This design was run with a modified .lib file in place of the original IHP SG13G2 PDK's. Gate delays, capacitances and power were changed (see the excerpt below), so these are not the results of the original IHP SG13G2. The PDK's .lef, .gds and wire RC files are unchanged.

`src/rtl/pipe_stall_ctrl_pkg.sv`:
```
// Shared definitions for the pipeline stall/flush sequencer: controller
// state encodings and watchdog counter width.
package pipe_stall_ctrl_pkg;

  typedef enum logic [1:0] {
    ST_RUN    = 2'd0,
    ST_DSTALL = 2'd1,
    ST_HALTED = 2'd2
  } state_t;

  localparam int WD_W = 8;

endpackage

```
`src/rtl/pipe_stall_ctrl_if.sv`:
```
// Hazard/stall bundle between the 5-stage pipeline (master) and the stall
// sequencer (slave). The pipeline reports hazards; the sequencer returns
// register-bank enables, bubble selects and status.
interface pipe_stall_ctrl_if #(
  parameter int CNT_W = 16
);

  logic             instrMemStall;
  logic             dataMemStall;
  logic             loadUse;
  logic             redirect;
  logic             halt_MW;

  logic             pcEn;
  logic             ifidEn;
  logic             idexEn;
  logic             exmemEn;
  logic             memwbEn;
  logic             ifidFlush;
  logic             idexFlush;
  logic             exmemFlush;

  logic             halted;
  logic             memTimeout;
  logic [CNT_W-1:0] stallCnt;

  modport master (
    output instrMemStall, dataMemStall, loadUse, redirect, halt_MW,
    input  pcEn, ifidEn, idexEn, exmemEn, memwbEn,
    input  ifidFlush, idexFlush, exmemFlush,
    input  halted, memTimeout, stallCnt
  );

  modport slave (
    input  instrMemStall, dataMemStall, loadUse, redirect, halt_MW,
    output pcEn, ifidEn, idexEn, exmemEn, memwbEn,
    output ifidFlush, idexFlush, exmemFlush,
    output halted, memTimeout, stallCnt
  );

endinterface

```
`src/rtl/pipe_stall_ctrl_sat_counter.sv`:
```
// Saturating up-counter with synchronous reset and synchronous clear.
// Used for the data-stall watchdog and the optional stall counter.
module sat_counter #(
  parameter int W = 8
) (
  input  logic         clk,
  input  logic         rst,
  input  logic         clr,
  input  logic         inc,
  output logic [W-1:0] q
);

  // Count up on inc, stick at all-ones; clear and reset both return to zero.
  always_ff @(posedge clk) begin
    if (rst || clr) begin
      q <= '0;
    end else if (inc && (q != {W{1'b1}})) begin
      q <= q + W'(1);
    end
  end

endmodule

```
`src/rtl/pipe_stall_ctrl.sv`:
```
// Central stall/flush sequencer for the 5-stage pipeline. Arbitrates data
// and instruction memory stalls, load-use hazards, control redirects and
// halt into per-cycle register enables and bubble selects.
// Optional: define PIPE_STALL_PERF_EN to build the stallCnt counter; when
// undefined stallCnt reads as zero and no counter flops exist.
module pipe_stall_ctrl
  import pipe_stall_ctrl_pkg::*;
#(
  parameter int CNT_W     = 16,
  parameter int STALL_MAX = 255
) (
  input  logic              clk,
  input  logic              rst,
  pipe_stall_ctrl_if.slave  bus
);

  localparam logic [WD_W-1:0] WD_LAST = WD_W'(STALL_MAX - 1);

  state_t          state_q;
  state_t          state_d;
  logic [4:0]      en;
  logic [2:0]      flush;
  logic [WD_W-1:0] wd_q;
  logic            wd_inc;
  logic            wd_clr;
  logic            timeout_q;

  // Controller state register; reset always lands in RUN.
  always_ff @(posedge clk) begin
    if (rst) begin
      state_q <= ST_RUN;
    end else begin
      state_q <= state_d;
    end
  end

  // Priority arbitration: enables/flushes are zero-latency from state and
  // inputs. en = {pc, ifid, idex, exmem, memwb}, flush = {ifid, idex, exmem}.
  always_comb begin
    en      = 5'b00000;
    flush   = 3'b000;
    state_d = state_q;
    if (rst) begin
      flush   = 3'b111;
      state_d = ST_RUN;
    end else begin
      case (state_q)
        ST_RUN, ST_DSTALL: begin
          if (bus.halt_MW && !bus.dataMemStall) begin
            state_d = ST_HALTED;
          end else if (bus.dataMemStall) begin
            state_d = ST_DSTALL;
          end else begin
            state_d = ST_RUN;
            if (bus.redirect) begin
              en    = 5'b11111;
              flush = 3'b111;
            end else if (bus.loadUse) begin
              en    = 5'b00111;
              flush = 3'b010;
            end else if (bus.instrMemStall) begin
              en    = 5'b01111;
              flush = 3'b100;
            end else begin
              en    = 5'b11111;
            end
          end
        end
        ST_HALTED: begin
          state_d = ST_HALTED;
        end
        default: begin
          state_d = ST_RUN;
        end
      endcase
    end
  end

  assign bus.pcEn       = en[4];
  assign bus.ifidEn     = en[3];
  assign bus.idexEn     = en[2];
  assign bus.exmemEn    = en[1];
  assign bus.memwbEn    = en[0];
  assign bus.ifidFlush  = flush[2];
  assign bus.idexFlush  = flush[1];
  assign bus.exmemFlush = flush[0];
  assign bus.halted     = (state_q == ST_HALTED);

  // Every frozen data-stall cycle counts toward the watchdog, including the
  // entry cycle; any cycle without a data stall restarts it.
  assign wd_inc = bus.dataMemStall && (state_q != ST_HALTED);
  assign wd_clr = !bus.dataMemStall;

  sat_counter #(.W(WD_W)) u_watchdog (
    .clk (clk),
    .rst (rst),
    .clr (wd_clr),
    .inc (wd_inc),
    .q   (wd_q)
  );

  // Sticky timeout flag, set on the edge where the watchdog reaches STALL_MAX.
  always_ff @(posedge clk) begin
    if (rst) begin
      timeout_q <= 1'b0;
    end else if (wd_inc && (wd_q == WD_LAST)) begin
      timeout_q <= 1'b1;
    end
  end

  assign bus.memTimeout = timeout_q;

`ifdef PIPE_STALL_PERF_EN
  logic             stall_inc;
  logic [CNT_W-1:0] stall_q;

  assign stall_inc = !en[4] && (state_q != ST_HALTED);

  sat_counter #(.W(CNT_W)) u_stall_cnt (
    .clk (clk),
    .rst (rst),
    .clr (1'b0),
    .inc (stall_inc),
    .q   (stall_q)
  );

  assign bus.stallCnt = stall_q;
`else
  assign bus.stallCnt = {CNT_W{1'b0}};
`endif

endmodule

```
`src/flat_wrapper.sv`:
```
// flat-port wrapper written by rule: the top's interface ports become plain ports
module pipe_stall_ctrl_flat import pipe_stall_ctrl_pkg::*;
#(
  parameter int CNT_W     = 16,
  parameter int STALL_MAX = 255
)
  (clk, rst, bus_instrMemStall, bus_dataMemStall, bus_loadUse, bus_redirect, bus_halt_MW, bus_pcEn, bus_ifidEn, bus_idexEn, bus_exmemEn, bus_memwbEn, bus_ifidFlush, bus_idexFlush, bus_exmemFlush, bus_halted, bus_memTimeout, bus_stallCnt);
  pipe_stall_ctrl_if #(.CNT_W(CNT_W)) bus_i ();
  input  logic clk;
  input  logic rst;
  input wire logic [$bits(bus_i.instrMemStall)-1:0] bus_instrMemStall;
  input wire logic [$bits(bus_i.dataMemStall)-1:0] bus_dataMemStall;
  input wire logic [$bits(bus_i.loadUse)-1:0] bus_loadUse;
  input wire logic [$bits(bus_i.redirect)-1:0] bus_redirect;
  input wire logic [$bits(bus_i.halt_MW)-1:0] bus_halt_MW;
  output wire logic [$bits(bus_i.pcEn)-1:0] bus_pcEn;
  output wire logic [$bits(bus_i.ifidEn)-1:0] bus_ifidEn;
  output wire logic [$bits(bus_i.idexEn)-1:0] bus_idexEn;
  output wire logic [$bits(bus_i.exmemEn)-1:0] bus_exmemEn;
  output wire logic [$bits(bus_i.memwbEn)-1:0] bus_memwbEn;
  output wire logic [$bits(bus_i.ifidFlush)-1:0] bus_ifidFlush;
  output wire logic [$bits(bus_i.idexFlush)-1:0] bus_idexFlush;
  output wire logic [$bits(bus_i.exmemFlush)-1:0] bus_exmemFlush;
  output wire logic [$bits(bus_i.halted)-1:0] bus_halted;
  output wire logic [$bits(bus_i.memTimeout)-1:0] bus_memTimeout;
  output wire logic [$bits(bus_i.stallCnt)-1:0] bus_stallCnt;
  assign bus_i.instrMemStall = bus_instrMemStall;
  assign bus_i.dataMemStall = bus_dataMemStall;
  assign bus_i.loadUse = bus_loadUse;
  assign bus_i.redirect = bus_redirect;
  assign bus_i.halt_MW = bus_halt_MW;
  assign bus_pcEn = bus_i.pcEn;
  assign bus_ifidEn = bus_i.ifidEn;
  assign bus_idexEn = bus_i.idexEn;
  assign bus_exmemEn = bus_i.exmemEn;
  assign bus_memwbEn = bus_i.memwbEn;
  assign bus_ifidFlush = bus_i.ifidFlush;
  assign bus_idexFlush = bus_i.idexFlush;
  assign bus_exmemFlush = bus_i.exmemFlush;
  assign bus_halted = bus_i.halted;
  assign bus_memTimeout = bus_i.memTimeout;
  assign bus_stallCnt = bus_i.stallCnt;
  pipe_stall_ctrl #(.CNT_W(CNT_W), .STALL_MAX(STALL_MAX)) u_core (.clk(clk), .rst(rst), .bus(bus_i));
endmodule
```
`config.mk`:
```
export PLATFORM = ihp-sg13g2
export DESIGN_NAME = pipe_stall_ctrl_flat
export DESIGN_NICKNAME = d
export VERILOG_FILES = /design/src/rtl/pipe_stall_ctrl_pkg.sv /design/src/rtl/pipe_stall_ctrl_if.sv /design/src/rtl/pipe_stall_ctrl_sat_counter.sv /design/src/rtl/pipe_stall_ctrl.sv /design/src/flat_wrapper.sv
export SDC_FILE = /design/constraint.sdc
export NUM_CORES = 1
export LEC_CHECK = 0
export ABC_AREA = 1
export BUFFER_PORTS_ARGS = -buffer_cell sg13g2_buf_4
export CAP_MARGIN = 20
export CORE_AREA = 22 22 85 88
export DETAILED_ROUTE_END_ITERATION = 8
export DIE_AREA = 0 0 107 110
export GPL_TIMING_DRIVEN = 0
export LIB_FILES = /design/modified/sg13g2_stdcell_typ_1p20V_25C.lib
export PLACE_DENSITY = 0.6
export RECOVER_POWER = 100
export SLEW_MARGIN = 20
export SYNTH_ARGS = -nofsm -noshare
export SYNTH_HDL_FRONTEND = slang
export SYNTH_SLANG_ARGS = --single-unit
```
`constraint.sdc`:
```
create_clock -name clk -period 1.2 [get_ports clk]
set_input_delay 0.12 -clock clk [delete_from_list [all_inputs] [get_ports clk]]
set_output_delay 0.12 -clock clk [all_outputs]
set_load 0.02 [all_outputs]
```
`ihp-sg13g2_excerpts/config.mk`:
```
# Excerpt of ihp-sg13g2/config.mk
# The design's config.mk overrides what is set with ?=.
export DONT_USE_CELLS += \
sg13g2_lgcp_1 \
sg13g2_sighold \
sg13g2_slgcp_1 \
sg13g2_dfrbp_2
export MIN_ROUTING_LAYER    ?= Metal2
export MAX_ROUTING_LAYER    ?= Metal5
```
`ihp-sg13g2_excerpts/tech.lef`:
```
# Excerpt of ihp-sg13g2/lef/sg13g2_tech.lef
LAYER Metal2
  TYPE ROUTING ;
  DIRECTION VERTICAL ;
  PITCH 0.48 ;
  WIDTH 0.20 ;
END Metal2
LAYER Metal3
  TYPE ROUTING ;
  DIRECTION HORIZONTAL ;
  PITCH 0.42 ;
  WIDTH 0.20 ;
END Metal3
LAYER Metal4
  TYPE ROUTING ;
  DIRECTION VERTICAL ;
  PITCH 0.48 ;
  WIDTH 0.20 ;
END Metal4
LAYER Metal5
  TYPE ROUTING ;
  DIRECTION HORIZONTAL ;
  PITCH 0.42 ;
  WIDTH 0.20 ;
END Metal5
# Excerpt of ihp-sg13g2/lef/sg13g2_stdcell.lef
SITE CoreSite
  CLASS CORE ;
  SIZE 0.48 BY 3.78 ;
END CoreSite
```
`ihp-sg13g2_excerpts/setRC.tcl`:
```
# Excerpt of ihp-sg13g2/setRC.tcl
# Resistance in kohm and capacitance in pF, per um of wire. Final timing uses extracted values instead.
set_layer_rc -layer Metal2 -resistance 2.53519E-03 -capacitance 1.69121E-04
set_layer_rc -layer Metal3 -resistance 1.54329E-03 -capacitance 1.82832E-04
set_layer_rc -layer Metal4 -resistance 6.31424E-04 -capacitance 1.66454E-04
set_layer_rc -layer Metal5 -resistance 6.84051E-04 -capacitance 8.57431E-05
set_wire_rc -signal -resistance 2.07259E-03 -capacitance 1.73072E-04
set_wire_rc -clock -resistance 2.48603E-03 -capacitance 1.44812E-04
```
`ihp-sg13g2_excerpts/modified/cells.lib`:
```
/* modified .lib: these are not the original PDK's values */
/* An excerpt, not the whole library; the values are the modified ones that the flow read. It holds,
   for a selection of cell families, the type with the most instances after synthesis of the first
   run. Some cells of the worst setup path after synthesis of the first run are included. Some of
   that path's arcs have their delay table, with only the index points near the path's slews and
   loads. The other tables are samples, cut to their first index points. Everything else is left
   out. */
/* /design/modified/sg13g2_stdcell_typ_1p20V_25C.lib (modified) */
library (sg13g2_stdcell_typ_1p20V_25C) {
  delay_model : table_lookup;
  capacitive_load_unit (1,pf);
  leakage_power_unit : "1pW";
  time_unit : "1ns";
  voltage_unit : "1V";
  nom_voltage : 1.2;
  power_lut_template (POWER_7x7ds1) {
    variable_1 : input_transition_time;
    variable_2 : total_output_net_capacitance;
  }
  lu_table_template (TIMING_DELAY_7x7ds1) {
    variable_1 : input_net_transition;
    variable_2 : total_output_net_capacitance;
  }
  power_lut_template (passive_POWER_7x1ds1) {
    variable_1 : input_transition_time;
  }
  cell (sg13g2_a21o_1) {
    area : 12.7008;
    cell_leakage_power : 158.296;
    pin (X) {
      direction : "output";
      function : "((A1*A2)+B1)";
      timing () {
        related_pin : "A1";
        timing_sense : positive_unate;
        timing_type : combinational;
        cell_rise (TIMING_DELAY_7x7ds1) {
          index_1 ("0.0186, 0.0966, 0.174");
          index_2 ("0.001, 0.0234, 0.039");
          values ( \
            "0.0492689, 0.0923906, 0.119239", \
            "0.0711522, 0.11435, 0.141185", \
            "0.0866609, 0.130544, 0.1574" \
          );
        }
      }
    }
    pin (A1) {
      direction : "input";
      capacitance : 0.00225559;
    }
    pin (A2) {
      direction : "input";
      capacitance : 0.00233009;
    }
    pin (B1) {
      direction : "input";
      capacitance : 0.00218425;
    }
  }
  cell (sg13g2_buf_1) {
    area : 7.2576;
    cell_leakage_power : 72.8092;
    pin (X) {
      direction : "output";
      function : "A";
      timing () {
        related_pin : "A";
        timing_sense : positive_unate;
        timing_type : combinational;
        cell_rise (TIMING_DELAY_7x7ds1) {
          index_1 ("0.0186, 0.0966");
          index_2 ("0.001, 0.0234");
          values ( \
            "0.0447308, 0.103784", \
            "0.0746769, 0.134305" \
          );
        }
      }
      internal_power () {
        related_pin : "A";
        rise_power (POWER_7x7ds1) {
          index_1 ("0.0186, 0.0966, 0.174");
          index_2 ("0.001, 0.0234, 0.039");
          values ( \
            "0.00874306, 0.00937036, 0.00935425", \
            "0.00832787, 0.00884204, 0.00895954", \
            "0.00838599, 0.00876318, 0.00877637" \
          );
        }
      }
    }
    pin (A) {
      direction : "input";
      capacitance : 0.00165227;
    }
  }
  cell (sg13g2_dfrbpq_1) {
    area : 48.9888;
    cell_leakage_power : 439.044;
    pin (Q) {
      direction : "output";
      function : "IQ";
      timing () {
        related_pin : "CLK";
        timing_sense : non_unate;
        timing_type : rising_edge;
        cell_fall (TIMING_DELAY_7x7ds1) {
          index_1 ("0.0186, 0.0966, 0.174");
          index_2 ("0.001, 0.0234, 0.039");
          values ( \
            "0.103371, 0.140109, 0.1633", \
            "0.128569, 0.165392, 0.188674", \
            "0.145509, 0.182312, 0.205569" \
          );
        }
      }
    }
    pin (CLK) {
      direction : "input";
      capacitance : 0.00199417;
      internal_power () {
        rise_power (passive_POWER_7x1ds1) {
          index_1 ("0.0186, 0.0966, 0.174");
          values ( \
            "0.0121515, 0.0117266, 0.0117556" \
          );
        }
      }
    }
    pin (D) {
      direction : "input";
      capacitance : 0.00102213;
    }
    pin (RESET_B) {
      direction : "input";
      capacitance : 0.0036624;
    }
    ff (IQ,IQN) {
      clear : "RESET_B'";
      clocked_on : "CLK";
      next_state : "D";
    }
  }
  cell (sg13g2_inv_1) {
    area : 5.4432;
    cell_leakage_power : 63.0032;
    pin (Y) {
      direction : "output";
      function : "!(A)";
      timing () {
        related_pin : "A";
        timing_sense : negative_unate;
        timing_type : combinational;
        cell_rise (TIMING_DELAY_7x7ds1) {
          index_1 ("0.0186, 0.0966");
          index_2 ("0.001, 0.0234, 0.039");
          values ( \
            "0.0119275, 0.0492402, 0.0743195", \
            "0.0231034, 0.0738798, 0.0999584" \
          );
        }
      }
      internal_power () {
        related_pin : "A";
        rise_power (POWER_7x7ds1) {
          index_1 ("0.0186, 0.0966");
          index_2 ("0.001, 0.0234");
          values ( \
            "0.00189796, 0.00244066", \
            "0.0018974, 0.00213856" \
          );
        }
      }
    }
    pin (A) {
      direction : "input";
      capacitance : 0.00286745;
    }
  }
  cell (sg13g2_nand2_1) {
    area : 7.2576;
    cell_leakage_power : 89.3702;
    pin (Y) {
      direction : "output";
      function : "!(A*B)";
    }
    pin (A) {
      direction : "input";
      capacitance : 0.00216445;
    }
    pin (B) {
      direction : "input";
      capacitance : 0.00223359;
    }
  }
  cell (sg13g2_nand3_1) {
    area : 9.072;
    pin (Y) {
      direction : "output";
      function : "!(A*B*C)";
      timing () {
        related_pin : "A";
        timing_sense : negative_unate;
        timing_type : combinational;
        cell_fall (TIMING_DELAY_7x7ds1) {
          index_1 ("0.0186, 0.0966");
          index_2 ("0.001, 0.0234");
          values ( \
            "0.0232827, 0.0955288", \
            "0.0367929, 0.115053" \
          );
        }
      }
    }
    pin (A) {
      direction : "input";
      capacitance : 0.00215983;
    }
    pin (B) {
      direction : "input";
      capacitance : 0.00225712;
    }
    pin (C) {
      direction : "input";
      capacitance : 0.00223438;
    }
  }
  cell (sg13g2_nor2_1) {
    area : 7.2576;
    cell_leakage_power : 86.2404;
    pin (Y) {
      direction : "output";
      function : "!(A+B)";
      timing () {
        related_pin : "A";
        timing_sense : negative_unate;
        timing_type : combinational;
        cell_rise (TIMING_DELAY_7x7ds1) {
          index_1 ("0.0186, 0.0966");
          index_2 ("0.001, 0.0234, 0.039");
          values ( \
            "0.0343973, 0.141792, 0.215411", \
            "0.0538007, 0.167313, 0.241179" \
          );
        }
      }
    }
    pin (A) {
      direction : "input";
      capacitance : 0.00264539;
    }
    pin (B) {
      direction : "input";
      capacitance : 0.00253958;
    }
  }
  cell (sg13g2_o21ai_1) {
    area : 9.072;
    cell_leakage_power : 162.099;
    pin (Y) {
      direction : "output";
      function : "!((A1+A2)*B1)";
      timing () {
        related_pin : "A2";
        timing_sense : negative_unate;
        timing_type : combinational;
        cell_rise (TIMING_DELAY_7x7ds1) {
          index_1 ("0.0186, 0.0966");
          index_2 ("0.001, 0.0234");
          values ( \
            "0.043278, 0.160109", \
            "0.0650441, 0.186474" \
          );
        }
      }
    }
    pin (A1) {
      direction : "input";
      capacitance : 0.00269724;
    }
    pin (A2) {
      direction : "input";
      capacitance : 0.00267248;
    }
    pin (B1) {
      direction : "input";
      capacitance : 0.0025677;
    }
  }
  cell (sg13g2_tiehi) {
    area : 7.2576;
    cell_leakage_power : 45.8722;
    pin (L_HI) {
      direction : "output";
      function : "1";
    }
  }
}
```
(results with the modified .lib)
* Word-level counts from Yosys, hierarchy flattened
Cells that the tools add are included.
Word-level totals: register bits 11, output and inout port bits 26, input bits 7, word-level logic and storage cells 34
Operators by class: muxes and demuxes 17, eq/ne operators 5, $add $sub $neg 1, reduce and logical (&&, ||, !) cells 8
Operators with widths (count):
- 5-bit two-way mux | 7
- 3-bit two-way mux | 7
- 8-bit by 1-bit adder with 8-bit output (second input constant) | 1
- 8-bit equality test (second input constant) | 1
- 8-bit inequality test (second input constant) | 1
- 1-bit logical AND | 4
- 2-bit case mux with 2 select lines | 1
- 2-bit by 1-bit equality test with 1-bit output (second input constant) | 1
- 2-bit equality test (second input constant) | 1
- 2-bit logical NOT | 1
- 2-bit two-way mux | 1
- 2-bit inequality test (second input constant) | 1
- 2-bit OR reduction | 1
- 1-bit logical NOT | 1
- 1-bit logical OR | 1
- 1-bit two-way mux | 1

* Longest topological paths before layout
Gate-level depths: netlist of the first run.
word-level depth 7, mapped depth 10, gate-level depth less buffers 10

* By module
Synthesis of the first run repeated with hierarchy kept, for this count alone.
Second synthesis, totals: cell total of the unflattened synthesis 138, area total of the unflattened synthesis 1522.3 um^2
Modules (own cells, without submodules):
- sat_counter | instances 1, sequential area each 391.9 um^2, area an instance 890.9 um^2, cells each 72
- pipe_stall_ctrl | instances 1, sequential area each 147.0 um^2, area an instance 631.4 um^2, cells each 66

* Least setup slack after synthesis of the first run
No wires, ideal clock.
path kind register to output, start register u_core.state_q[1], end output port bus_ifidFlush, setup slack 642 ps, path buffers 0, stages on the path, launching flop included 6, data required time 1080 ps, arrival time 438 ps, path through dfrbpq_1 > nor2_1 > nand3_1 > inv_1 > nand2_2 > o21ai_1
On the way: cells in the longest elaborated chain, start to end 4, elaborated cells between the ends (all ways) 5, classes of those cells 1 x eq/ne; 2 x mux; 2 x reduce/logical
Ends and longest elaborated chain:
- start: declaration | line pipe_stall_ctrl.sv:19 | state_t state_q;
- start signal: assignment | line pipe_stall_ctrl.sv:33 | state_q <= state_d;
- 2-bit by 1-bit equality test with 1-bit output / 2-bit logical NOT (equally long branches) | line pipe_stall_ctrl.sv:47 | case (state_q)
- 2-bit OR reduction (*) | line pipe_stall_ctrl.sv:47
- 3-bit two-way mux (*) | line pipe_stall_ctrl.sv:47
- 3-bit two-way mux (*) | line pipe_stall_ctrl.sv:43 | if (rst) begin
- end: declaration | line flat_wrapper.sv:21 | output wire logic [$bits(bus_i.ifidFlush)-1:0] bus_ifidFlush;
Every way passes the cells marked *; elsewhere a longest branch is shown, timed or not.

* Worst setup path after layout of the first run
Same ends and word-level chain as after synthesis.

* Cells and area after synthesis of the first run, for the excerpt's cell types
Instances and area:
- inv_1 | count 26, area of all instances 141.5 um^2
- buf_1 | count 18, area of all instances 130.6 um^2
- nand2_1 | count 14, area of all instances 101.6 um^2
- dfrbpq_1 | count 11, area of all instances 538.9 um^2
- nand3_1 | count 10, area of all instances 90.7 um^2
- o21ai_1 | count 4, area of all instances 36.3 um^2
- nor2_1 | count 3, area of all instances 21.8 um^2
- a21o_1 | count 2, area of all instances 25.4 um^2
- tiehi | count 1, area of all instances 7.3 um^2
- types not in the excerpt (6) | count 27, area of all instances 257.6 um^2
- total | count 116, area of all instances 1351.7 um^2

* Slew, load and delay along the worst setup path after synthesis of the first run
No wires, ideal clock.
Start of the path: path kind register to output, launch clock arrival 0.0000 ns
Arcs:
- dfrbpq_1 | timing arc CLK->Q, edges rise->fall, slew at the input 0.0000 ns, load 0.0096 pF, arc delay 0.1114 ns, output arrival 0.1114 ns
- nor2_1 | timing arc A->Y, edges fall->rise, slew at the input 0.0262 ns, load 0.0022 pF, arc delay 0.0420 ns, output arrival 0.1535 ns
- nand3_1 | timing arc A->Y, edges rise->fall, slew at the input 0.0308 ns, load 0.0053 pF, arc delay 0.0396 ns, output arrival 0.1930 ns
- inv_1 | timing arc A->Y, edges fall->rise, slew at the input 0.0372 ns, load 0.0319 pF, arc delay 0.0688 ns, output arrival 0.2619 ns
- nand2_2 | timing arc A->Y, edges rise->fall, slew at the input 0.0792 ns, load 0.0072 pF, arc delay 0.0317 ns, output arrival 0.2936 ns
- o21ai_1 | timing arc A2->Y, edges fall->rise, slew at the input 0.0236 ns, load 0.0200 pF, arc delay 0.1440 ns, output arrival 0.4376 ns
At the end point: arrival time 0.4376 ns, data required time 1.0800 ns, setup slack 0.6424 ns

(results with the modified .lib)
==> metrics, run 1 <==
CTS tree=done; clk root buf=buf_2; CP Buf/Inv Count=3; Comb power frac=13.2%; complex-gate fraction of the synthesized area=under 10%; HP Start=rst; worst slew pin tran=0.112 ns; CP top delay family=buffers and inverters; CP Data Required Time=1.08 ns; Core Region=4040 um2; final setup fails=0; hold path endpoint=u_core.state_q[1]; Reg2Reg Launch Point=u_core.u_watchdog.q[5]; DRC Markers=0; Worst setup SP type=flop; nets=170; final slew viol count=0; row count=17; cts repair resizes=0; max-fanout violation count=0; hold slack=around 0.11 ns; Unique masters post-synth=15; Period minus WS final=0.739 ns; initial core utilization=33.5%; top cells by area, synth=dfrbpq_1 40%, inv_1 10%, buf_1 9.7%; Crit Path Class=flop to primary output; Vias=679; tap cells=0; H-tree depth=1; Area Growth Syn to Fin=26.7%; status=complete, no violations; GRT Overall Usage=3.13%; RSZ-0062 raised after global routing=false; simple-gate share of the synthesized area=between 30 and 40%; DR WL/cell=15.5 um; number of top-level pins=33; multiplexer share of the synthesized area=0%; switching power of the nets=0.000130 W; post-synthesis xor/xnor area fraction=0%; clk slew on worst S/H paths=0.05 ns; Sink Count=11; max-cap violation count=0; Final Cycle Share=61.6%; Die Y=110 um; later-pin clock latency in the skew report=0.14 ns; post-route cell area=1710 um2; grt total ovfl=0; top cell type's share of synthesized area=about two fifths; CP Cell Sequence=nor2_1, nand3_1, inv_1, nand2_2, nand2_2, inv_1, o21ai_1, buf_1; antenna violations before repair=0; FF-to-FF End=u_core.u_watchdog.q[5]; synthesized area=1350 um2; CTS buffer count=3; number of global-route vias before repair=approximately 700; initial detailed-routing violation count=27; Seq/Total Area, Yosys=approximately 40%; clock skew=0.00568 ns; Post-Route Utilization=a little over two fifths; Max-slew headroom=95.5%; DP HPWL=2250 um; global-route wire length before repair=4000 um; final WL=between 2000 and 3000 um; Cells after Synth=116; combinational family with the most area after synthesis=simple AND/OR/NAND/NOR gates; P_int=about 0.00070 W; final count of hold timing violations=0; CTS max path bufs=2; worst hold path stage count=3; Crit-path slowest cell=dfrbpq_1; Setup Total Neg Slack=0 ns; Pre-antenna DRT Iters=4; Avg Vias per Cell=approximately 4.2; Seq pwr share=66.8%; Antenna Diode Count=0; Final ANT Viol Nets=0; most area-hungry cell type in the Yosys netlist=dfrbpq_1; width of the die=107 um; placed inst area=approximately 1800 um2; r2r setup slk=~0.7 ns; clock power share=20.1%; Hold/Removal Path Class=primary input to flop; critical path's largest stage delay=0.13 ns; number of port buffers=16; fraction of layout cells with a size suffix above 1=12.3%; largest net degree at the start of global routing=9; CP Capture Type=primary output; # hold bufs at CTS=0; FMAX=1350 MHz; Synth Area per Inst=11.7 um2; Die ar.=11800 um2; Tot Pwr=roughly 0.00083 W; peak supply drop=0.00614 V; Switching Fraction=15.7%; P_leak=about 120 nW; maximum fanout along the worst path=5; WP data arrival=0.62 ns; power density cells=484 nW/um2; crit path from=u_core.state_q[1]; GP Congestion=between 0.5 and 0.6; R2R depth=9; Yosys warning count=1; number of synthesized register bits=11; setup bufs post-CTS=0
worst max-delay path by stage:
stage | end | slack, ns | cells past startpoint
after floorplan | bus_ifidFlush | 0.64 | 5
after global placement | bus_idexFlush | 0.58 | 9
after detailed placement | bus_ifidFlush | 0.56 | 9
after CTS | bus_idexFlush | 0.46 | 8
after global routing | bus_ifidFlush | 0.39 | 8
final | bus_ifidFlush | 0.46 | 8
Yosys cell counts:
cell type and n:
nand4_1 3, nor2_1 3, buf_1 18, nor2_2 1, a21o_1 2, tielo 1, nand2_2 10, tiehi 1
dfrbpq_1 11, nand2b_1 6, nand3_1 10, inv_2 6, o21ai_1 4, nand2_1 14, inv_1 26
flip-flops by register name (all words and copies together), names as in the netlist:
| signal | flops |
|---|---|
| u_core.bus.memTimeout | 1 |
| u_core.state_q | 2 |
| u_core.u_watchdog.q | 8 |
metrics by stage:
| step | cells | setup slack [ns] |
|---|---|---|
| floorplan | 141 | 0.642 |
| global placement | 157 | 0.575 |
| detailed placement | 158 | 0.562 |
| CTS | 162 | 0.458 |
| global route | 162 | 0.389 |
| finish | 162 | 0.461 |
final cells by class:
cell class,instances,area [um2]
Fill cell,288,2330
Clock buffer,4,36.3
Multi-Input combinational cell,53,461
Tie cell,27,196
Inverter,32,183
Sequential cell,11,539
Buffer,18,131
Timing Repair Buffer,17,167
layout by cell type, fill, tap and decap left out:
cell type / synthesis / layout
inv_2: 6 / 5
buf_1: 18 / 29
nand2_2: 10 / 5
nor2_1: 3 / 4
nand2_1: 14 / 19
buf_4: 0 / 6
nand3_1: 10 / 10
nand2b_1: 6 / 6
nand4_1: 3 / 3
o21ai_1: 4 / 4
a21o_1: 2 / 2
tielo: 1 / 16
inv_1: 26 / 27
tiehi: 1 / 11
dfrbpq_1: 11 / 11
buf_2: 0 / 4
power by group through the flow:
stage / logic [W] / clock network, W / registers (W)
2_1_floorplan: 0.0000727 / 0 / 0.000561
4_1_cts: 0.000122 / 0.000173 / 0.000552
5_1_grt: 0.000121 / 0.000186 / 0.000552
6_report: 0.000109 / 0.000166 / 0.000553
3_3_place_gp: 0.000120 / 0 / 0.000561
3_5_place_dp: 0.000122 / 0 / 0.000562
cells by family after synthesis:
logic type | count (synthesis)
other | 2
and+or+nand+nor | 47
DFF | 11
buffers and inverters | 50
AOI/OAI and AO/OA | 6
worst register-to-register path, delay by kind of cell (launching register included):
kind / cells / stage delay, ns
simple gates: 7 / 0.26
flops: 1 / 0.13
buf+inv: 2 / 0.04
per-layer routing:
layer / GRT usage [%] / wire [um] / share of wire [%]
Metal2: 7.68 / 1110 / 44
Metal3: 5.10 / 1360 / 54
Metal4: 0 / 39 / 1.5
Metal5: 0 / 0 / 0
No activity file was read; power rests on OpenSTA's default activity.
==> run 2: changes to the inputs <==
Settings changed: ABC_AREA 1 to 0, PLACE_DENSITY 0.6 to 0.58.
Clock period 1.2 ns to 0.8 ns, I/O delays scaled along.
(results with the modified .lib)
==> run 2 against run 1 <==
Power is 52% higher. Die area stayed put. Global-route usage hardly changed. Final cell count is 14% lower. Sequential power is 50% higher. Critical path type unchanged. Largest power group unchanged.
==> metrics, run 2 <==
most numerous cell in the Yosys netlist=buf_1; Sink Count=11; final setup fails=0; number of synthesized register bits=11; grt total ovfl=0; Final ANT Viol Nets=0; antenna violations before repair=0; Max-slew headroom=a little over nine tenths; H-tree depth=1; initial detailed-routing violation count=9; top cells by area, synth=dfrbpq_1 42%, buf_1 11%, nor3_2 6.4%; hold slack=around 0.047 ns; Period minus WS final=0.719 ns; Crit-path slowest cell=dfrbpq_1; largest net degree at the start of global routing=9; HP Start=rst; synthesized area=1270 um2; CTS buffer count=3; status=complete, no violations; Most used DFF post-synth=dfrbpq_1; clk slew on worst S/H paths=0.05 ns; FF-to-FF End=u_core.u_watchdog.q[5]; hold path endpoint=u_core.bus.memTimeout; # hold bufs at CTS=0; maximum fanout along the worst path=6; Antenna Diode Count=0; clock skew=0.00651 ns; r2r setup slk=roughly 0.18 ns; Setup Total Neg Slack=0 ns; CTS max path bufs=2; worst slew pin tran=~0.16 ns; Final Cycle Share=89.9%; final WL=~2600 um; CP Data Required Time=just over 0.7 ns; GP Congestion=between 0.4 and 0.5; Unique masters post-synth=22; WL Metal2=1640 um; WP data arrival=0.64 ns; DP HPWL=2250 um; GRT Overall Usage=3.16%; P_leak=122 nW; later-pin clock latency in the skew report=0.14 ns; DRC Markers=0; CP Cell Sequence=nor3_2, nor2b_2, and2_1, buf_1; Die Y=110 um; Core Region=~4000 um2; Cells after Synth=93; global-route wire length before repair=3920 um; CP Capture Type=primary output; Post-Route Utilization=41.5%; WL Metal3=973 um; worst hold path stage count=2; Biggest register=u_core.u_watchdog.q; Area Growth Syn to Fin=32.0%; max-cap violation count=0; Hold/Removal Path Class=primary input to flop; Pre-antenna DRT Iters=4; DR WL/cell=18.7 um; nets=148; number of port buffers=16; clk root buf=buf_2; RSZ-0062 raised after global routing=false; width of the die=107 um; CTS tree=done; number of top-level pins=33; row count=17; most frequent cells in the layout=25 x buf_1, 16 x tielo, 12 x buf_4, 11 x dfrbpq_1, 11 x tiehi; top cells by count, synth=19 x buf_1, 11 x dfrbpq_1, 10 x nor2_1; Seq/Total Area, Yosys=42.4%; FMAX=1390 MHz; Synth Area per Inst=13.7 um2; Yosys warning count=1; top cell type's share of synthesized area=42.4%; fill count=264; Avg Vias per Cell=4.50; fraction of layout cells with a size suffix above 1=14.3%; R2R depth=5; Vias=630; Worst setup SP type=flop; peak supply drop=~0.0046 V; commonest non-fill, non-tap cell in the layout=buf_1; crit path from=u_core.state_q[1]; Crit Path Class=flop to primary output; routed wl Metal4=10 um; most area-hungry cell type in the Yosys netlist=dfrbpq_1; power density cells=749 nW/um2; final count of hold timing violations=0; tap cells=0; number of global-route vias before repair=621; critical path's largest stage delay=between 0.1 and 0.15 ns; max reg flops=8; final slew viol count=0; Die ar.=roughly 12000 um2; initial core utilization=31.5%; max-fanout violation count=0; Reg2Reg Launch Point=u_core.state_q[1]
==> run 2: cell types whose count changed after synthesis, sizes merged, moves of 5 or more <==
cell and delta:
a21oi +5, inv -25, nand2 -21, nand3 -8, nor2 +6, nor3 +9
==> run 2: per-layer routing <==
layer	track usage, %	vias up	share of wire, %
Metal4	0	0	0.38
Metal2	8.86	266	62
Metal3	4.30	2	37
Metal1	-	362	-
Metal5	0	-	0
==> run 2: cell type report <==
| cell class | instances | area [um2] | share of cell area (%) |
|---|---|---|---|
| tie cells | 27 | 196 | 11.7 |
| clock buffers | 4 | 36.3 | 2.16 |
| multi-input cells | 54 | 513 | 30.6 |
| repair buffers | 18 | 218 | 13.0 |
| plain buffers | 19 | 138 | 8.22 |
| flip-flops and latches | 11 | 539 | 32.1 |
| inverters | 7 | 38.1 | 2.27 |
==> run 2: critical path: cells and delay by family, from the launching register on <==
kind | cells | cell delay [ns]
and+or+nand+nor | 3 | 0.26
buffers and inverters | 1 | 0.10
DFF | 1 | 0.14
==> run 2: kinds of logic after synthesis <==
family | synth area share (%)
and+or+nand+nor | 34.1
other | 1.14
AOI/OAI and AO/OA | 8.13
DFF | 42.4
buffers and inverters | 14.3
==> run 2: timing repair <==
item | CTS | global route
setup buffers | 0 | 1
pin swaps | 0 | 1
endpoints found under the setup margin | 2 | 4
endpoints found under the hold margin | 0 | 0
gates resized for setup | 1 | 0
==> run 2: stage by stage <==
stage,worst slack (ns),area (um2),total power (W),std cells
after floorplan,0.147,1450,0.000951,118
after global placement,0.148,1690,0.00102,134
after detailed placement,0.152,1690,0.00103,135
after CTS,0.0369,1730,0.00128,139
after global routing,0.0178,1680,0.00130,140
final,0.0811,1680,0.00126,140
==> run 2: how the worst max path moves through the flow <==
stage | slack [ns] | depth (start not counted) | endpoint
finish | 0.08 | 4 | bus_ifidEn
global route | 0.02 | 4 | bus_ifidEn
CTS | 0.04 | 4 | bus_idexEn
detailed placement | 0.15 | 4 | bus_idexEn
global placement | 0.15 | 4 | bus_memwbEn
floorplan | 0.15 | 3 | bus_idexEn
==> run 2: where the power goes <==
group	switching [W]	total, W	internal, W
Sequential	0.00000433	0.000832	0.000828
Clock	0.0000963	0.000247	0.000150
Combinational	0.0000892	0.000179	0.0000897
Total	0.000190	0.00126	0.00107
==> run 3: changes to the inputs <==
Settings changed: PLACE_DENSITY 0.58 to not set.
(results with the modified .lib)
==> run 3 against run 2 <==
Non-clock buffer count is 1 lower. Power is 0.31% higher. Routed wire length is 1.8% lower. Highest routed layer unchanged. Critical path depth is 1 higher. Clock skew is 0.0010 ns lower. Largest cell class unchanged. First-iteration DRC count is 130% higher. Clock power is 2% higher.
==> metrics, run 3 (synthesis results as in run 2) <==
clock skew=0.00549 ns; CP Capture Type=primary output; fill count=269; HP Start=rst; width of the die=107 um; GR Layer Usage Metal3=between 4 and 5%; crit path from=u_core.state_q[1]; Core Region=4040 um2; peak supply drop=0.00221 V; WP data arrival=0.66 ns; FMAX=1340 MHz; clock power share=19.9%; commonest non-fill, non-tap cell in the layout=buf_1; Antenna Diode Count=0; clk slew on worst S/H paths=0.05 ns; later-pin clock latency in the skew report=between 0.1 and 0.15 ns; clk root buf=buf_2; critical path's largest stage delay=0.13 ns; max-fanout violation count=0; Worst setup SP type=flop; setup bufs post-CTS=0; CP Buf/Inv Count=1; Finished Layout Cells=approximately 140; final count of hold timing violations=0; Sink Count=11; CTS tree=done; GP Congestion=between 0.5 and 0.6; Period minus WS final=0.745 ns; CP Data Required Time=0.72 ns; number of top-level pins=33; Reg2Reg Launch Point=u_core.state_q[1]; gr busiest metal=Metal2; Avg Vias per Cell=4.58; CP top delay family=simple AND/OR/NAND/NOR gates; grt total ovfl=0; WL Metal2=roughly 1600 um; Area Growth Syn to Fin=32.2%; final WL=between 2000 and 3000 um; antenna violations before repair=0; status=complete, no violations; fraction of layout cells with a size suffix above 1=16.5%; DP HPWL=about 2200 um; Pre-antenna DRT Iters=4; number of port buffers=16; tap cells=0; power density cells=750 nW/um2; GRT Overall Usage=3.14%; routed wl Metal4=38 um; Die ar.=11800 um2; Switching Fraction=between 15 and 20%; DRC Markers=0; DR WL/cell=18.5 um; grt Metal2 use=a little under 9%; Biggest register=u_core.u_watchdog.q; switching power of the nets=0.000194 W; Seq pwr share=66.0%; CP Cell Sequence=nor3_2, nor2b_2, o21ai_1, nand2b_1, buf_1; Final ANT Viol Nets=0; most frequent cells in the layout=23 x buf_1, 16 x tielo, 12 x buf_4, 11 x tiehi; max-cap violation count=0; P_int=0.00107 W; initial detailed-routing violation count=21; RSZ-0062 raised after global routing=false; P_leak=121 nW; worst slew pin tran=0.163 ns; placed insts=about 140; Setup Total Neg Slack=0 ns; CTS buffer count=3; Hold/Removal Path Class=primary input to flop; number of global-route vias before repair=630; largest net degree at the start of global routing=9; Die Y=110 um; row count=17; Crit-path slowest cell=dfrbpq_2; CTS max path bufs=2; Comb power frac=14.2%; Vias=637; Max-slew headroom=93.5%; H-tree depth=1; WL Metal3=between 900 and 1000 um; Crit Path Class=flop to primary output; GRT Metal4 Usage=0%; Final Cycle Share=93.1%; initial core utilization=about a third; final slew viol count=0; maximum fanout along the worst path=6; max reg flops=8; final setup fails=0; global-route wire length before repair=4030 um; nets=~150
run 3: cell types whose count changed in the layout (fill, tap and decap cells not counted), sizes merged:
cell,change
buf,-1
run 3: timing repair:
item,in CTS,in global routing
endpoints found under the setup margin,2,1
hold buffers,0,0
cloned,0,0
resized for setup,1,1
run 3: power by group through the flow:
stage	registers, W	logic, W	clock network, W
global placement	0.000844	0.000179	0
finish	0.000832	0.000179	0.000251
CTS	0.000831	0.000184	0.000256
global route	0.000831	0.000194	0.000272
floorplan	0.000843	0.000108	0
detailed placement	0.000844	0.000182	0
run 3: worst paths after layout:
kind / endpoint / slack [ns] / depth (start not counted)
setup reg to reg: u_core.u_watchdog.q[6] / 0.19 / 5
hold / removal: u_core.bus.memTimeout / 0.05 / 2
setup / recovery: bus_ifidFlush / 0.06 / 5
hold reg to reg: u_core.state_q[0] / 0.18 / 1
run 3: routing by layer:
metal,vias to the layer above,part of all wire (%)
Metal1,362,-
Metal2,263,62
Metal3,12,36
Metal4,0,1.5
Metal5,-,0
run 3: cell type report:
type | instances | area [um2] | share of cell area [%]
Inverter | 7 | 38.1 | 2.27
Tie cell | 27 | 196 | 11.7
Sequential cell | 11 | 541 | 32.1
Multi-Input combinational cell | 54 | 521 | 31.0
Clock buffer | 4 | 36.3 | 2.16
Buffer | 19 | 138 | 8.20
Timing Repair Buffer | 17 | 212 | 12.6
run 3: through the flow:
step / area [um2] / hold WS (ns) / power, W / utilization [%] / setup slack, ns
5_1_grt: 1680 / 0.0574 / 0.00130 / 41.6 / 0.0118
2_1_floorplan: 1450 / 0.113 / 0.000951 / - / 0.147
3_5_place_dp: 1690 / 0.176 / 0.00103 / 41.9 / 0.140
6_report: 1680 / 0.0531 / 0.00126 / 41.6 / 0.0554
3_3_place_gp: 1690 / 0.172 / 0.00102 / 41.7 / 0.155
4_1_cts: 1730 / 0.0519 / 0.00127 / 42.9 / 0.0391
